[src/rtl/eth_pkg.sv]
// Shared Ethernet constants and the TX framer state type, used by both TX and RX paths.
package eth_pkg;

    localparam logic [1:0]  PREAMBLE_DIBIT  = 2'b01;
    localparam logic [7:0]  SFD_BYTE        = 8'hD5;

    localparam logic [31:0] CRC32_POLY_REFL = 32'hEDB88320;
    localparam logic [31:0] CRC32_INIT      = 32'hFFFFFFFF;
    localparam logic [31:0] CRC32_RESIDUE   = 32'hDEBB20E3;

    typedef enum logic [2:0] {
        ST_IDLE,
        ST_PRE,
        ST_SFD,
        ST_DATA,
        ST_PAD,
        ST_FCS,
        ST_IFG,
        ST_DRAIN
    } tx_state_e;

endpackage

[src/rtl/crc32_d8.sv]
// Byte-wide next-state function of the reflected Ethernet CRC-32 (purely combinational).
module crc32_d8
    import eth_pkg::*;
(
    input  logic [31:0] crc,
    input  logic [7:0]  data,
    output logic [31:0] crc_next
);

    always_comb begin
        logic [31:0] c;
        c = crc ^ {24'd0, data};
        for (int unsigned i = 0; i < 8; i++) begin
            c = c[0] ? ((c >> 1) ^ CRC32_POLY_REFL) : (c >> 1);
        end
        crc_next = c;
    end

endmodule

[src/rtl/rmii_tx_framer.sv]
// RMII 100 Mb/s transmit framer: preamble/SFD, payload with zero padding, FCS, IFG,
// one dibit per phy_tx_clk; underruns abort the frame and drain the rest of it.
module rmii_tx_framer
    import eth_pkg::*;
#(
    parameter int unsigned PREAMBLE_BYTES  = 7,
    parameter int unsigned MIN_FRAME_BYTES = 60,
    parameter int unsigned IFG_DIBITS      = 48
)(
    input  logic       phy_tx_clk,
    input  logic       reset_n,
    input  logic [7:0] s_data,
    input  logic       s_valid,
    input  logic       s_last,
    output logic       s_ready,
    output logic [1:0] phy_tx_data,
    output logic       phy_tx_en,
    output logic       tx_busy,
    output logic       tx_done,
    output logic       tx_underrun
);

    localparam logic [5:0]  PRE_LAST = 6'(PREAMBLE_BYTES * 4 - 1);
    localparam logic [5:0]  IFG_LAST = 6'(IFG_DIBITS - 1);
    localparam logic [5:0]  FCS_LAST = 6'd15;
    localparam logic [10:0] MIN_CNT  = 11'(MIN_FRAME_BYTES);

    tx_state_e   state_q, state_d;
    logic [1:0]  dib_q, dib_d;
    logic [5:0]  cnt_q, cnt_d;
    logic [10:0] byte_cnt_q, byte_cnt_d;
    logic [7:0]  sreg_q, sreg_d;
    logic [31:0] crc_q, crc_d;
    logic        last_q, last_d;

    logic        load;
    logic [7:0]  load_byte;
    logic [31:0] crc_next;
    logic        fetch;

    logic        s_ready_d, phy_tx_en_d, tx_busy_d, tx_done_d, tx_underrun_d;
    logic [1:0]  phy_tx_data_d;

    crc32_d8 u_crc32_d8 (
        .crc      (crc_q),
        .data     (load_byte),
        .crc_next (crc_next)
    );

    // State and counters describe the dibit on the wire; outputs are registered
    // from the next-state values so they line up with it.
    always_ff @(posedge phy_tx_clk or negedge reset_n) begin
        if (!reset_n) begin
            state_q     <= ST_IDLE;
            dib_q       <= '0;
            cnt_q       <= '0;
            byte_cnt_q  <= '0;
            sreg_q      <= '0;
            crc_q       <= CRC32_INIT;
            last_q      <= 1'b0;
            s_ready     <= 1'b0;
            phy_tx_data <= '0;
            phy_tx_en   <= 1'b0;
            tx_busy     <= 1'b0;
            tx_done     <= 1'b0;
            tx_underrun <= 1'b0;
        end else begin
            state_q     <= state_d;
            dib_q       <= dib_d;
            cnt_q       <= cnt_d;
            byte_cnt_q  <= byte_cnt_d;
            sreg_q      <= sreg_d;
            crc_q       <= crc_d;
            last_q      <= last_d;
            s_ready     <= s_ready_d;
            phy_tx_data <= phy_tx_data_d;
            phy_tx_en   <= phy_tx_en_d;
            tx_busy     <= tx_busy_d;
            tx_done     <= tx_done_d;
            tx_underrun <= tx_underrun_d;
        end
    end

    always_comb begin
        state_d    = state_q;
        dib_d      = dib_q;
        cnt_d      = cnt_q;
        byte_cnt_d = byte_cnt_q;
        sreg_d     = sreg_q;
        crc_d      = crc_q;
        last_d     = last_q;
        load       = 1'b0;
        load_byte  = 8'h00;
        fetch      = (dib_q == 2'd3) &&
                     ((state_q == ST_SFD) || ((state_q == ST_DATA) && !last_q));

        unique case (state_q)
            ST_IDLE: begin
                if (s_valid) begin
                    state_d = ST_PRE;
                    cnt_d   = '0;
                end
            end
            ST_PRE: begin
                crc_d      = CRC32_INIT;
                byte_cnt_d = '0;
                last_d     = 1'b0;
                if (cnt_q == PRE_LAST) begin
                    state_d = ST_SFD;
                    dib_d   = '0;
                    sreg_d  = SFD_BYTE;
                end else begin
                    cnt_d = cnt_q + 6'd1;
                end
            end
            ST_SFD, ST_DATA, ST_PAD: begin
                if (dib_q != 2'd3) begin
                    dib_d  = dib_q + 2'd1;
                    sreg_d = sreg_q >> 2;
                end else if (fetch) begin
                    if (s_valid) begin
                        state_d   = ST_DATA;
                        load      = 1'b1;
                        load_byte = s_data;
                        last_d    = s_last;
                    end else begin
                        state_d = ST_DRAIN;
                    end
                end else if (byte_cnt_q < MIN_CNT) begin
                    state_d = ST_PAD;
                    load    = 1'b1;
                end else begin
                    state_d = ST_FCS;
                    cnt_d   = '0;
                end
            end
            ST_FCS: begin
                crc_d = crc_q >> 2;
                if (cnt_q == FCS_LAST) begin
                    state_d = ST_IFG;
                    cnt_d   = '0;
                end else begin
                    cnt_d = cnt_q + 6'd1;
                end
            end
            ST_IFG: begin
                if (cnt_q == IFG_LAST) begin
                    state_d = s_valid ? ST_PRE : ST_IDLE;
                    cnt_d   = '0;
                end else begin
                    cnt_d = cnt_q + 6'd1;
                end
            end
            ST_DRAIN: begin
                if (s_valid && s_last) begin
                    state_d = ST_IFG;
                    cnt_d   = '0;
                end
            end
            default: state_d = ST_IDLE;
        endcase

        if (load) begin
            dib_d  = '0;
            sreg_d = load_byte;
            crc_d  = crc_next;
            if (byte_cnt_q != '1) begin
                byte_cnt_d = byte_cnt_q + 11'd1;
            end
        end
    end

    always_comb begin
        phy_tx_en_d   = 1'b0;
        phy_tx_data_d = 2'b00;
        s_ready_d     = 1'b0;
        tx_busy_d     = (state_d != ST_IDLE);
        tx_done_d     = 1'b0;
        tx_underrun_d = fetch && !s_valid;

        unique case (state_d)
            ST_PRE: begin
                phy_tx_en_d   = 1'b1;
                phy_tx_data_d = PREAMBLE_DIBIT;
            end
            ST_SFD: begin
                phy_tx_en_d   = 1'b1;
                phy_tx_data_d = sreg_d[1:0];
                s_ready_d     = (dib_d == 2'd3);
            end
            ST_DATA: begin
                phy_tx_en_d   = 1'b1;
                phy_tx_data_d = sreg_d[1:0];
                s_ready_d     = (dib_d == 2'd3) && !last_d;
            end
            ST_PAD: begin
                phy_tx_en_d   = 1'b1;
                phy_tx_data_d = sreg_d[1:0];
            end
            ST_FCS: begin
                phy_tx_en_d   = 1'b1;
                phy_tx_data_d = ~crc_d[1:0];
                tx_done_d     = (cnt_d == FCS_LAST);
            end
            ST_DRAIN: s_ready_d = 1'b1;
            default: ;
        endcase
    end

endmodule
[config.mk]
export PLATFORM = asap7
export DESIGN_NAME = rmii_tx_framer
export DESIGN_NICKNAME = d
export VERILOG_FILES = /design/src/rtl/eth_pkg.sv /design/src/rtl/crc32_d8.sv /design/src/rtl/rmii_tx_framer.sv
export SDC_FILE = /design/constraint.sdc
export NUM_CORES = 1
export LEC_CHECK = 0
export BUFFER_PORTS_ARGS = -buffer_cell BUFx2_ASAP7_75t_R
export CAP_MARGIN = 20
export CORE_MARGIN = 1
export CORE_UTILIZATION = 25
export CORNER = TC
export DETAILED_ROUTE_END_ITERATION = 6
export PLACE_DENSITY_LB_ADDON = 0.05
export SYNTH_ARGS = -nofsm -noshare
export SYNTH_HDL_FRONTEND = slang
export SYNTH_SLANG_ARGS = --single-unit
[constraint.sdc]
# times in ps, capacitances in fF
create_clock -name phy_tx_clk -period 970 [get_ports phy_tx_clk]
set_clock_uncertainty 10 [all_clocks]
set_input_delay 194 -clock phy_tx_clk [delete_from_list [all_inputs] [get_ports phy_tx_clk]]
set_output_delay 194 -clock phy_tx_clk [all_outputs]
set_load 0.5 [all_outputs]
# After elaboration in Yosys (flattened, before gate mapping)
# Index checks and enable logic that the tools add are counted.
word_totals:
  latchBits: 0
  inputBits: 12
  ram_bits: 0
  n_memories: 0
  regBits: 70
  rom_bits: 0
op_classes:
  div_mod_pow: 0
  magnitude_cmp: 1
  mux: 58
  eq_ne: 23
  shifts: 0
  reduce_logical: 17
  multipliers: 0
  addsub: 3
  bitwise_logic: 10
op_table:
  columns: ["op", "n"]
  rows:
  - ["$mux W32", 9]
  - ["$not A13 Y14", 8]
  - ["$pmux W32 S2", 1]
  - ["$mux W8", 7]
  - ["$mux W6", 8]
  - ["$pmux W6 S6", 1]
  - ["$mux W11", 3]
  - ["$xor A32 B8 Y32", 1]
  - ["$mux W3", 8]
  - ["$eq A3 B3 Y1 const B", 7]
  - ["$pmux W3 S6", 1]
  - ["$pmux W8 S2", 1]
  - ["$eq A3 B2 Y1 const B", 4]
  - ["$eq A6 B4 Y1 const B", 2]
  - ["$mux W1", 12]
  - ["$add A11 B1 Y11 const B", 1]
  - ["$lt A11 B6 Y1 const B", 1]
  - ["$ne A11 B11 Y1 const B", 1]
  - ["$reduce_bool A3 Y1", 3]
  - ["$add A6 B1 Y6 const B", 1]
  - ["$eq A3 B1 Y1 const B", 2]
  - ["$eq A6 B5 Y1 const B", 1]
  - ["$eq A6 B6 Y1 const B", 1]
  - ["$mux W2", 3]
  - ["16 further kinds", 25]

# Depth between registers and ports, before layout
# Gate-level depths: netlist of run 1.
depth:
  word_depth: 27
  mapped_depth: 9
  ltp_nobuf: 7

# Modules after synthesis
# A second synthesis of run 1 with hierarchy kept.
hier_totals:
  hier_cells: 506
  area_unflattened_um2: 73.614
modules_own_cells:
  columns: ["mod", "instances", "cells_each", "seq_area_each_um2", "area_each_um2"]
  rows:
  - ["rmii_tx_framer", 1, 431, 26.536, 61.717]
  - ["crc32_d8", 1, 75, 0.000, 11.897]

# Worst setup path before layout of run 1
# Ideal clock, no wire load.
synth_timing:
  kind: "input to register"
  startpoint: "input s_valid"
  endpoint: "register crc_q[29]"
  slack_ps: 498.2
  required_ps: 937.0
  path_stages: 8
  t_arrival_ps: 438.8
  cell_sequence: "BUFx3 AND5x2 BUFx3 AOI21x1 OR4x1 NAND2x1 XNOR2x2 AOI21x1"
synth_via:
  elab_chain_len: 16
  word_cells_on_any_way: 23
synth_rtl:
  columns: ["element", "line_no", "text"]
  rows:
  - ["start, declared", "rmii_tx_framer.sv:13", "input logic s_valid,"]
  - ["$mux W8", "rmii_tx_framer.sv:121", "if (s_valid) begin"]
  - ["$mux W8", "rmii_tx_framer.sv:120", "end else if (fetch) begin"]
  - ["$mux W8", "rmii_tx_framer.sv:117", "if (dib_q != 2'd3) begin"]
  - ["$mux W8", "rmii_tx_framer.sv:97", "unique case (state_q)"]
  - ["$xor A32 B8 Y32", "crc32_d8.sv:12", "c = crc ^ {24'd0, data};"]
  - ["$mux W32 / $not A13 Y14 (equally long branches)", null, null]
  - ["$mux W32 (5 in series)", "crc32_d8.sv:14", "c = c[0] ? ((c >> 1) ^ CRC32_POLY_REFL) : (c >> 1);"]
  - ["$not A13 Y14 (no source line) / $mux W32 (equally long branches)", null, null]
  - ["$mux W32", "crc32_d8.sv:14", null]
  - ["$not A13 Y14 (no source line)", null, null]
  - ["$mux W32", "crc32_d8.sv:14", null]
  - ["$mux W32", "rmii_tx_framer.sv:163", "if (load) begin"]
  - ["end signal, assigned", "rmii_tx_framer.sv:73", "crc_q <= crc_d;"]
  - ["end, declared", "rmii_tx_framer.sv:33", "logic [31:0] crc_q, crc_d;"]
# Several ways; a longest one is shown, not always the timed one.
# A chain may end at the register's enable or synchronous reset.

# Worst setup path after layout of run 1
layout_timing:
  startpoint: "register state_q[2]"
  endpoint: "register phy_tx_data[0]"
layout_via:
  elab_chain_len: 19
  word_cells_on_any_way: 47
layout_rtl:
  columns: ["element", "line_no", "text"]
  rows:
  - ["start, declared", "rmii_tx_framer.sv:28", "tx_state_e state_q, state_d;"]
  - ["start signal, assigned", "rmii_tx_framer.sv:68", "state_q <= state_d;"]
  - ["$eq A3 B2 Y1", "rmii_tx_framer.sv:95, rmii_tx_framer.sv:97", null]
  - ["$logic_and A1 B1 Y1", "rmii_tx_framer.sv:95", "((state_q == ST_SFD) || ((state_q == ST_DATA) && !last_q));"]
  - ["$logic_or A1 B1 Y1", "rmii_tx_framer.sv:95", null]
  - ["$logic_and A1 B1 Y1", "rmii_tx_framer.sv:94", "fetch = (dib_q == 2'd3) &&"]
  - ["$mux W8", "rmii_tx_framer.sv:120", null]
  - ["$mux W8", "rmii_tx_framer.sv:117", null]
  - ["$mux W8", "rmii_tx_framer.sv:97", null]
  - ["$xor A32 B8 Y32", "crc32_d8.sv:12", null]
  - ["$mux W32 (8 in series)", "crc32_d8.sv:14", null]
  - ["$mux W32", "rmii_tx_framer.sv:163", null]
  - ["$not A2 Y2", "rmii_tx_framer.sv:202", "phy_tx_data_d = ~crc_d[1:0];"]
  - ["$pmux W2 S3 (*)", "rmii_tx_framer.sv:181", "unique case (state_d)"]
  - ["named net phy_tx_data_d[0]", "rmii_tx_framer.sv:42", "logic [1:0] phy_tx_data_d;"]
  - ["end signal, assigned", "rmii_tx_framer.sv:76", "phy_tx_data <= phy_tx_data_d;"]
  - ["end, declared", "rmii_tx_framer.sv:16", "output logic [1:0] phy_tx_data,"]
# Mark *: on every way through the listed nets, which the timed path passes. The rest lies on a longest branch.

==> run summary, run 1 <==
Outcome -> complete, no violations
Filler Cell Count -> 1399
Asr flop ratio synth -> 100%
Min-delay src -> byte_cnt_q[10]
Fin crit share -> 52.8%
Final Cell Area -> 83.5 sq um
Final Max Tran Viols -> 0
Max Root-Sink Buffers -> 2
GP Congestion -> 0.533
Area after DPL -> 81.9 sq um
Worst Hold Margin -> 58.1 ps
CTS sink count -> 69
Vias -> 5471
Final WL -> 1990 microns
Worst hold path class -> flop to flop
Vias in the first global route -> 4862
Worst-Skew Late Latency -> 66 ps
Largest net degree at the start of global routing -> 49
Max_slew headroom -> 52.2%
Grt ovf -> 0
I/O pins -> 19
Worst Path Max Fanout -> 48
CP Data Required Time -> 1022 ps
CP Launch Point -> state_q[2]
Share of cells above drive strength 1 -> 28.7%
Synth Area per Inst -> 0.137 sq um
First-pass GRT wire length -> 2950 microns
CP arrival -> 564 ps
P_sw -> 0.000284 W
Seq cells post-synth -> 69
DIE WIDTH -> 19.4 microns
Post-route DRC violation count -> 0
Starting DRC count in detailed routing -> 230
Worst-Margin Slew -> 153 ps
Fin worst setup slack -> 458 ps
Worst VDD drop -> 1.23 mV
Yosys cell types -> 39
RR Startpoint -> state_q[2]
Post-CTS Setup Bufs -> 0
Buffers on Ports -> 18
Rows -> 64
HPWL Detailed -> 1430 microns
Final hold viol count -> 0
Root Driver -> BUFx4
Area delta synth->final -> 10.1%
Mapped Area -> 75.8 sq um
Reg power frac -> 22.2%
Clock Pin Slew Worst Setup and Hold Paths -> 25 ps
Sw Share -> 42.3%
Final setup violation count -> 0
Diodes inserted -> 0
P_int -> 0.000387 W
CTS H-tree depth -> 3
Final #Nets -> 636
CTS tree -> done
Seq/Total Area, Yosys -> 34.5%
Full die area -> 377 sq um
CTS Buf Count -> 9
Combinational Power Share -> 68.8%
CORE AREA -> 300 sq um
Pre-antenna DRT Iters -> 4
Place WS -> 445 ps
Peak Freq -> 1950 MHz
CTS hold repair buffers -> 0
Max-cap viol count -> 0
RSZ-0062 raised after global routing -> false
Power after layout -> 0.000671 W
Leak Pwr -> 57.1 nW
Post-synthesis cell count -> 552
Top_reg_cell synth -> DFFASRHQNx1
Setup crit start kind -> flop
Sum Neg Setup Slack -> 0 ps
Initial core utilization -> 25.2%
Power density over the cells -> 8030 mW/mm^2
DIE HEIGHT -> 19.4 microns
Type of the worst setup path -> flop to flop
Post-layout minimum cycle time -> 512 ps
Post-CTS resize count -> 0
Clock power frac -> 8.9%
Final antenna-violating net count -> 0
CP Capture Type -> flop
Wire per inst -> 2.64 microns
All-Layer GR Usage -> 6.42%
Synth Warn # -> 1
Vias per Instance -> 7.24
## area by class of cell
cell class                      instances  area (sq um)  area share, %
Clock buffer                           12          1.37           1.64
Clock inverter                          3         0.233          0.279
Inverter                               65          2.86           3.42
Multi-Input combinational cell        389          44.5           53.3
Sequential cell                        69          26.2           31.3
Tap cell                              128          3.73           4.47
Tie cell                               69          3.02           3.62
Timing Repair Buffer                   21          1.59           1.90
## registers in the layout (all words and copies together), names as in the netlist
name,cells
cnt_q,6
tx_busy,1
dib_q,2
tx_underrun,1
phy_tx_data,2
byte_cnt_q,11
tx_done,1
sreg_q,7
phy_tx_en,1
crc_q,32
last_q,1
state_q,3
s_ready,1
## path summary, 6_finish.rpt
path	end	depth (start not counted)	slack, ps
hold / removal	byte_cnt_q[10]	1	58
min in group asynchronous	phy_tx_data[0]	1	139
setup / recovery	phy_tx_data[0]	9	458
setup reg to reg	phy_tx_data[0]	9	458
max in group asynchronous	crc_q[22]	2	656
hold reg to reg	byte_cnt_q[10]	1	58
## worst max-delay path, cell delays in order, from the launching register on
cell and delay, ps:
DFFASRHQNx1 57, BUFx3 52, INVx1 83, OR3x1 57, AOI21x1 23, NOR2x1 28
BUFx3 59, AO32x1 53, OR3x1 31, AO32x1 31
## power groups by stage
stage	Clock (W)	Sequential, W	Combinational [W]
6_report	0.0000600	0.000149	0.000462
5_1_grt	0.0000648	0.000152	0.000484
4_1_cts	0.0000619	0.000149	0.000465
3_5_place_dp	0	0.000152	0.000463
3_3_place_gp	0	0.000152	0.000465
2_1_floorplan	0	0.000141	0.000423
## cells in the final DEF, fill, tap and decap left out, drive strengths merged, types with 24 or more instances in the layout
cell	Yosys	final
OA21	32	32
XNOR2	57	57
AO21	59	59
NOR2	26	26
AO221	24	24
DFFASRHQN	69	69
TIEHI	1	69
INV	65	68
BUF	28	33
NAND2	26	26
## Yosys cell counts (4+ instances only)
cell,number,share of area [%]
XOR2x2,18,3.8
AND5x1,4,0.62
OR4x1,12,1.6
OR2x2,12,1.4
AO21x1,59,6.8
AND4x1,7,0.94
AND2x2,19,2.2
AO221x1,24,4.6
AOI21x1,13,2.0
BUFx2,20,1.9
OAI21x1,4,0.62
OR3x1,21,2.4
OA21x2,32,4.3
XNOR2x2,54,11
NAND2x1,26,3.0
BUFx3,6,0.69
AO32x1,11,1.7
AND3x1,17,2.0
INVx1,64,3.7
DFFASRHQNx1,69,34
NOR2x1,25,2.9
## per-stage QoR
step                      util (%)  instances
after floorplan                  -        620
after global placement        27.2        741
after detailed placement      27.2        741
after CTS                     27.8        756
after global routing          27.8        756
final                         27.8        756
## metal layers
| layer | up-vias | track usage (%) | wire length (microns) |
|---|---|---|---|
| M2 | 3242 | 16.0 | 905 |
| M1 | 1987 | - | - |
| M7 | - | 0 | 0 |
| M5 | 0 | 1.17 | 27 |
| M4 | 30 | 1.18 | 83 |
| M6 | 0 | 0 | 0 |
| M3 | 212 | 12.7 | 977 |
## logic make-up after synthesis
family / Yosys count / synth area share [%]
other cells: 1 / 0.0577
xor+xnor: 75 / 15.9
compound gates: 160 / 23.4
simple gates: 154 / 19.3
buf+inv: 93 / 6.77
flops: 69 / 34.5
(Power assumes the default switching activity.)
==> inputs of run 2 (changes only) <==
==> constraint.sdc (replaced) <==
# times in ps, capacitances in fF
create_clock -name phy_tx_clk -period 420 [get_ports phy_tx_clk]
set_clock_uncertainty 10 [all_clocks]
set_input_delay 84 -clock phy_tx_clk [delete_from_list [all_inputs] [get_ports phy_tx_clk]]
set_output_delay 84 -clock phy_tx_clk [all_outputs]
set_load 0.5 [all_outputs]
==> run 2 against run 1 <==
Against the previous run:
- sequential share of layout area fell by 0.78 points
- flip-flop and latch count did not move
- non-clock buffer count rose by 19
- largest cell class unchanged
- largest power group unchanged
==> run summary, run 2 (synthesis results as in run 1) <==
First-pass GRT wire length -> 3070 microns (was 2950 microns)
Worst-Margin Slew -> 204 ps (was 153 ps)
Reg2reg end -> crc_q[22] (was phy_tx_data[0])
CP Capture Type -> flop (unchanged)
CP Data Required Time -> 460 ps (was 1022 ps)
Starting DRC count in detailed routing -> 151 (was 230)
Biggest regs -> crc_q (32), byte_cnt_q (11), sreg_q (7) (unchanged)
Sum Neg Setup Slack -> 0 ps (unchanged)
Levels on crit path -> 7 (was 9)
CORE AREA -> 300 sq um (unchanged)
Final hold viol count -> 0 (unchanged)
Vias in the first global route -> 5010 (was 4862)
Post-route DRC violation count -> 0 (unchanged)
CP Launch Point -> dib_q[0] (was state_q[2])
Initial core utilization -> 25.2% (unchanged)
Final setup violation count -> 0 (unchanged)
Post-layout minimum cycle time -> 395 ps (was 512 ps)
Critical-path top delay cell -> DFFASRHQNx1 (was INVx1)
Commonest cells after routing, fill and taps aside -> DFFASRHQNx1 (69), TIEHIx1 (69), INVx1 (64), AO21x1 (59), XNOR2x2 (54) (unchanged)
DIE WIDTH -> 19.4 microns (unchanged)
Most flops, register -> crc_q (unchanged)
RSZ-0062 raised after global routing -> false (unchanged)
Max-cap viol count -> 0 (unchanged)
DIE HEIGHT -> 19.4 microns (unchanged)
Type of the worst setup path -> flop to flop (unchanged)
Root Driver -> BUFx4 (unchanged)
Post-CTS Setup Bufs -> 0 (unchanged)
CP arrival -> 435 ps (was 564 ps)
CTS hold repair buffers -> 0 (unchanged)
Crit-path leading delay family -> XOR/XNOR gates (was buffers and inverters)
CP max stage delay -> 83 ps (about the same)
Clock Pin Slew Worst Setup and Hold Paths -> 26 ps (was 25 ps)
GP Congestion -> 0.549 (was 0.533)
Fin crit share -> 94.1% (was 52.8%)
Post-CTS resize count -> 0 (unchanged)
Leak Pwr -> 61.3 nW (was 57.1 nW)
Vias per Instance -> 7.18 (was 7.24)
CTS sink count -> 69 (unchanged)
Final Max Tran Viols -> 0 (unchanged)
All-Layer GR Usage -> 6.72% (was 6.42%)
Wire per inst -> 2.69 microns (was 2.64 microns)
Cell mode on critical path -> XNOR2x2
Diodes inserted -> 0 (unchanged)
Final WL -> 2090 microns (was 1990 microns)
Power density over the cells -> 18800 mW/mm^2 (was 8030 mW/mm^2)
RR Startpoint -> dib_q[0] (was state_q[2])
Final #Nets -> 655 (was 636)
Flop-to-flop setup slack -> 25 ps (was 458 ps)
CTS tree -> done (unchanged)
Largest register FFs -> 32 (unchanged)
CP cell instances -> OR2x2 -> OR5x1 -> XNOR2x2 -> XNOR2x2 -> XOR2x2 -> XNOR2x1 -> AO221x1 (was BUFx3 -> INVx1 -> OR3x1 -> AOI21x1 -> NOR2x1 -> BUFx3 -> AO32x1 -> OR3x1 -> AO32x1)
Final antenna-violating net count -> 0 (unchanged)
Max_slew headroom -> 36.2% (was 52.2%)
R2r worst-path depth -> 7 (was 9)
Peak Freq -> 2530 MHz (was 1950 MHz)
Worst hold path class -> input port to flop (was flop to flop)
Worst VDD drop -> 2.77 mV (was 1.23 mV)
Worst Path Max Fanout -> 7 (was 48)
Area delta synth->final -> 12.9% (was 10.1%)
CTS H-tree depth -> 3 (unchanged)
Worst-Skew Late Latency -> 67 ps (was 66 ps)
Vias -> 5572 (was 5471)
HPWL Detailed -> 1550 microns (was 1430 microns)
CTS Buf Count -> 9 (unchanged)
Largest net degree at the start of global routing -> 49 (unchanged)
Setup crit start kind -> flop (unchanged)
Grt ovf -> 0 (unchanged)
CP endpoint -> crc_q[22] (was phy_tx_data[0])
Power after layout -> 0.00161 W (was 0.000671 W)
Share of cells above drive strength 1 -> 30.9% (was 28.7%)
Buffers on Ports -> 18 (unchanged)
I/O pins -> 19 (unchanged)
Full die area -> 377 sq um (unchanged)
CP Buf/Inv Count -> 0 (was 3)
Max Root-Sink Buffers -> 2 (unchanged)
Rows -> 64 (unchanged)
Pre-antenna DRT Iters -> 4 (unchanged)
Outcome -> complete, no violations (unchanged)
-- run 2: cell types whose count changed in the layout (fill, tap and decap cells not counted) --
| cell | change |
|---|---|
| BUFx10 | +2 |
| BUFx2 | -1 |
| BUFx3 | +15 |
| BUFx6f | +4 |
| BUFx8 | -1 |
| INVx4 | +1 |
-- run 2: metrics by stage --
stage	cell area [sq um]	setup WS, ps	cells	utilization [%]	hold slack (ps)
CTS	85.6	24.4	776	28.5	26.8
finish	85.6	24.9	776	28.5	29.6
floorplan	78.8	40.4	620	-	47.3
detailed placement	83.8	20.1	760	27.9	60.2
global placement	83.8	15.2	760	27.9	59.8
global route	85.6	13.0	776	28.5	25.7
-- run 2: worst min-delay path by stage --
stage | start | endpoint | cells after the start
after global placement | byte_cnt_q[10] | byte_cnt_q[10] | 1
after detailed placement | byte_cnt_q[10] | byte_cnt_q[10] | 1
after CTS | s_last | last_q | 2
final | s_last | last_q | 2
after global routing | s_last | last_q | 2
after floorplan | reset_n | crc_q[0] | 0
-- run 2: cell type report --
type / count / area [sq um]
Clock buffer: 12 / 1.53
Clock inverter: 4 / 0.321
Fill cell: 1402 / 215
Inverter: 65 / 2.86
Multi-Input combinational cell: 389 / 44.5
Sequential cell: 69 / 26.2
Tap cell: 128 / 3.73
Tie cell: 69 / 3.02
Timing Repair Buffer: 40 / 3.48
-- run 2: routing by layer --
metal	vias up	GRT usage (%)	wire length, microns
M7	-	0	0
M6	0	0	0
M5	0	1.38	30
M4	26	1.33	100
M3	215	13.5	1020
M2	3305	16.4	934
M1	2026	-	-
-- run 2: where the power goes --
part / internal [W] / leakage [nW] / switching, W / total [W]
combinational: 0.000588 / 47.1 / 0.000532 / 0.00112
clock: 0.0000724 / 2.35 / 0.0000797 / 0.000152
sequential: 0.000272 / 11.9 / 0.0000678 / 0.000340
total: 0.000932 / 61.3 / 0.000680 / 0.00161
==> inputs of run 3 (changes only) <==
--- a/config.mk
+++ b/config.mk
@@ -6,10 +6,11 @@
 export NUM_CORES = 1
 export LEC_CHECK = 0
 export BUFFER_PORTS_ARGS = -buffer_cell BUFx2_ASAP7_75t_R
-export CAP_MARGIN = 20
+export CAP_MARGIN = 10
 export CORE_MARGIN = 1
 export CORE_UTILIZATION = 25
 export CORNER = TC
+export CTS_BUF_LIST = BUFx8_ASAP7_75t_R
 export DETAILED_ROUTE_END_ITERATION = 6
 export PLACE_DENSITY_LB_ADDON = 0.05
 export SYNTH_ARGS = -nofsm -noshare
==> run 3 against run 2 <==
Against the previous run:
- final area grew 0.26%
- cell count unchanged
- core utilization increased by 0.073 points
- hold slack better by 14 ps
- sequential share of layout area is 0.078 points lower
- largest power group unchanged
- first-iteration DRC count fell by 9.3%
- fmax rose by 0.74%
- clock power grew 6%
- critical path type unchanged
- non-clock buffer count is the same
- combinational power about the same
==> run summary, run 3 (synthesis results as in run 1) <==
CTS tree -> done (unchanged)
Outcome -> complete, no violations (unchanged)
Cell mode on critical path -> XNOR2x2 (unchanged)
RSZ-0062 raised after global routing -> false (unchanged)
Final Core Density -> 28.6% (was 28.5%)
Worst hold path class -> input port to flop (unchanged)
Final Cell Area -> 85.8 sq um (was 85.6 sq um)
HPWL Detailed -> 1550 microns (unchanged)
Type of the worst setup path -> flop to flop (unchanged)
CP Data Required Time -> 448 ps (was 460 ps)
Final hold viol count -> 0 (unchanged)
CTS hold repair buffers -> 0 (unchanged)
Clock Pin Slew Worst Setup and Hold Paths -> 18 ps (was 26 ps)
Max Root-Sink Buffers -> 2 (unchanged)
CP Capture Type -> flop (unchanged)
Vias in the first global route -> 5007 (was 5010)
Worst-Margin Slew -> 204 ps (about the same)
Worst Hold Margin -> 43.4 ps (was 29.6 ps)
Placed insts -> 760 (unchanged)
Post-CTS Setup Bufs -> 0 (unchanged)
First-pass GRT wire length -> 3060 microns (was 3070 microns)
Initial core utilization -> 25.2% (unchanged)
CTS sink count -> 69 (unchanged)
Largest net degree at the start of global routing -> 49 (unchanged)
CORE AREA -> 300 sq um (unchanged)
Wire per inst -> 2.68 microns (was 2.69 microns)
Vias per Instance -> 7.15 (was 7.18)
Most flops, register -> crc_q (unchanged)
Final setup violation count -> 0 (unchanged)
Post-route DRC violation count -> 0 (unchanged)
DIE WIDTH -> 19.4 microns (unchanged)
Setup crit start kind -> flop (unchanged)
Fin crit share -> 93.4% (was 94.1%)
Starting DRC count in detailed routing -> 137 (was 151)
Share of cells above drive strength 1 -> 30.9% (unchanged)
All-Layer GR Usage -> 6.71% (was 6.72%)
Final #Nets -> 655 (unchanged)
Leak Pwr -> 61.6 nW (was 61.3 nW)
Area after DPL -> 83.8 sq um (unchanged)
Layout Cells excl Fill -> 776 (unchanged)
Final antenna-violating net count -> 0 (unchanged)
Pre-antenna DRT Iters -> 4 (unchanged)
Peak Freq -> 2550 MHz (was 2530 MHz)
WL M2 -> 935 microns (was 934 microns)
Diodes inserted -> 0 (unchanged)
Max-cap viol count -> 0 (unchanged)
CTS Buf Count -> 9 (unchanged)
Commonest cells after routing, fill and taps aside -> DFFASRHQNx1 (69), TIEHIx1 (69), INVx1 (64), AO21x1 (59), XNOR2x2 (54) (unchanged)
Final WL -> 2080 microns (was 2090 microns)
Root Driver -> BUFx8 (was BUFx4)
Post-layout minimum cycle time -> 392 ps (was 395 ps)
Rows -> 64 (unchanged)
Largest register FFs -> 32 (unchanged)
CTS H-tree depth -> 3 (unchanged)
CP cell instances -> OR2x2 -> OR5x1 -> XNOR2x2 -> XNOR2x2 -> XOR2x2 -> XNOR2x1 -> AO221x1 (unchanged)
CP arrival -> 420 ps (was 435 ps)
Worst Path Max Fanout -> 7 (unchanged)
Buffers on Ports -> 18 (unchanged)
DIE HEIGHT -> 19.4 microns (unchanged)
CP Buf/Inv Count -> 0 (unchanged)
Crit-path leading delay family -> XOR/XNOR gates (unchanged)
Sum Neg Setup Slack -> 0 ps (unchanged)
I/O pins -> 19 (unchanged)
Power density over the cells -> 18900 mW/mm^2 (was 18800 mW/mm^2)
Area delta synth->final -> 13.2% (was 12.9%)
Vias -> 5545 (was 5572)
Worst-Skew Late Latency -> 57 ps (was 67 ps)
Full die area -> 377 sq um (unchanged)
Worst VDD drop -> 2.99 mV (was 2.77 mV)
Grt ovf -> 0 (unchanged)
Post-CTS resize count -> 0 (unchanged)
Critical-path top delay cell -> DFFASRHQNx1 (unchanged)
Max_slew headroom -> 36.4% (was 36.2%)
GP Congestion -> 0.549 (unchanged)
M3 WL post-DR -> 1030 microns (was 1020 microns)
M4 wire len -> 93 microns (was 100 microns)
CP max stage delay -> 81 ps (was 83 ps)
Final Max Tran Viols -> 0 (unchanged)
Biggest regs -> crc_q (32), byte_cnt_q (11), sreg_q (7) (unchanged)
-- run 3: cell types whose count changed in the layout (fill, tap and decap cells not counted) --
| cell | before | now |
|---|---|---|
| BUFx4 | 9 | 0 |
| BUFx8 | 0 | 9 |
| BUFx10 | 3 | 0 |
| INVx2 | 1 | 4 |
-- run 3: cell type report --
class | instances | area [sq um]
clock inverter | 7 | 0.496
multi-input combinational | 389 | 44.5
tap | 128 | 3.73
fill | 1398 | 215
sequential | 69 | 26.2
inverter | 65 | 2.86
timing repair buffer | 40 | 3.48
clock buffer | 9 | 1.57
tie | 69 | 3.02
-- run 3: worst register-to-register path, delay by kind of cell (launching register included) --
| kind | cells | stage delay, ps |
|---|---|---|
| simple gates | 2 | 104 |
| xor+xnor | 4 | 151 |
| compound gates | 1 | 29 |
| flops | 1 | 81 |
-- run 3: routing by layer --
layer,up-vias,share of wire [%],global-route usage [%]
M1,2026,-,-
M2,3288,45,16.4
M5,0,1.3,1.35
M3,211,49,13.5
M7,-,0,0
M6,0,0,0
M4,20,4.5,1.33
-- run 3: worst paths after layout --
path / start / to / slack (ps) / cells after the start
min in group asynchronous: reset_n / byte_cnt_q[0] / 60 / 1
worst max-delay path: dib_q[0] / crc_q[22] / 28 / 7
max in group asynchronous: reset_n / tx_done / 235 / 2
worst max register to register: dib_q[0] / crc_q[22] / 28 / 7
worst min-delay path: s_last / last_q / 43 / 2
worst min register to register: byte_cnt_q[10] / byte_cnt_q[10] / 59 / 1
-- run 3: where the power goes --
| group | total [W] | switching, W | internal [W] |
|---|---|---|---|
| Sequential | 0.000341 | 0.0000678 | 0.000273 |
| Combinational | 0.00112 | 0.000531 | 0.000588 |
| Clock | 0.000161 | 0.0000827 | 0.0000786 |
-- run 3: stage by stage --
stage	total power, W	setup WS (ps)
final	0.00162	27.8
after global routing	0.00169	16.3
after CTS	0.00164	27.4
after detailed placement	0.00147	20.1
after global placement	0.00148	15.2
after floorplan	0.00130	40.4
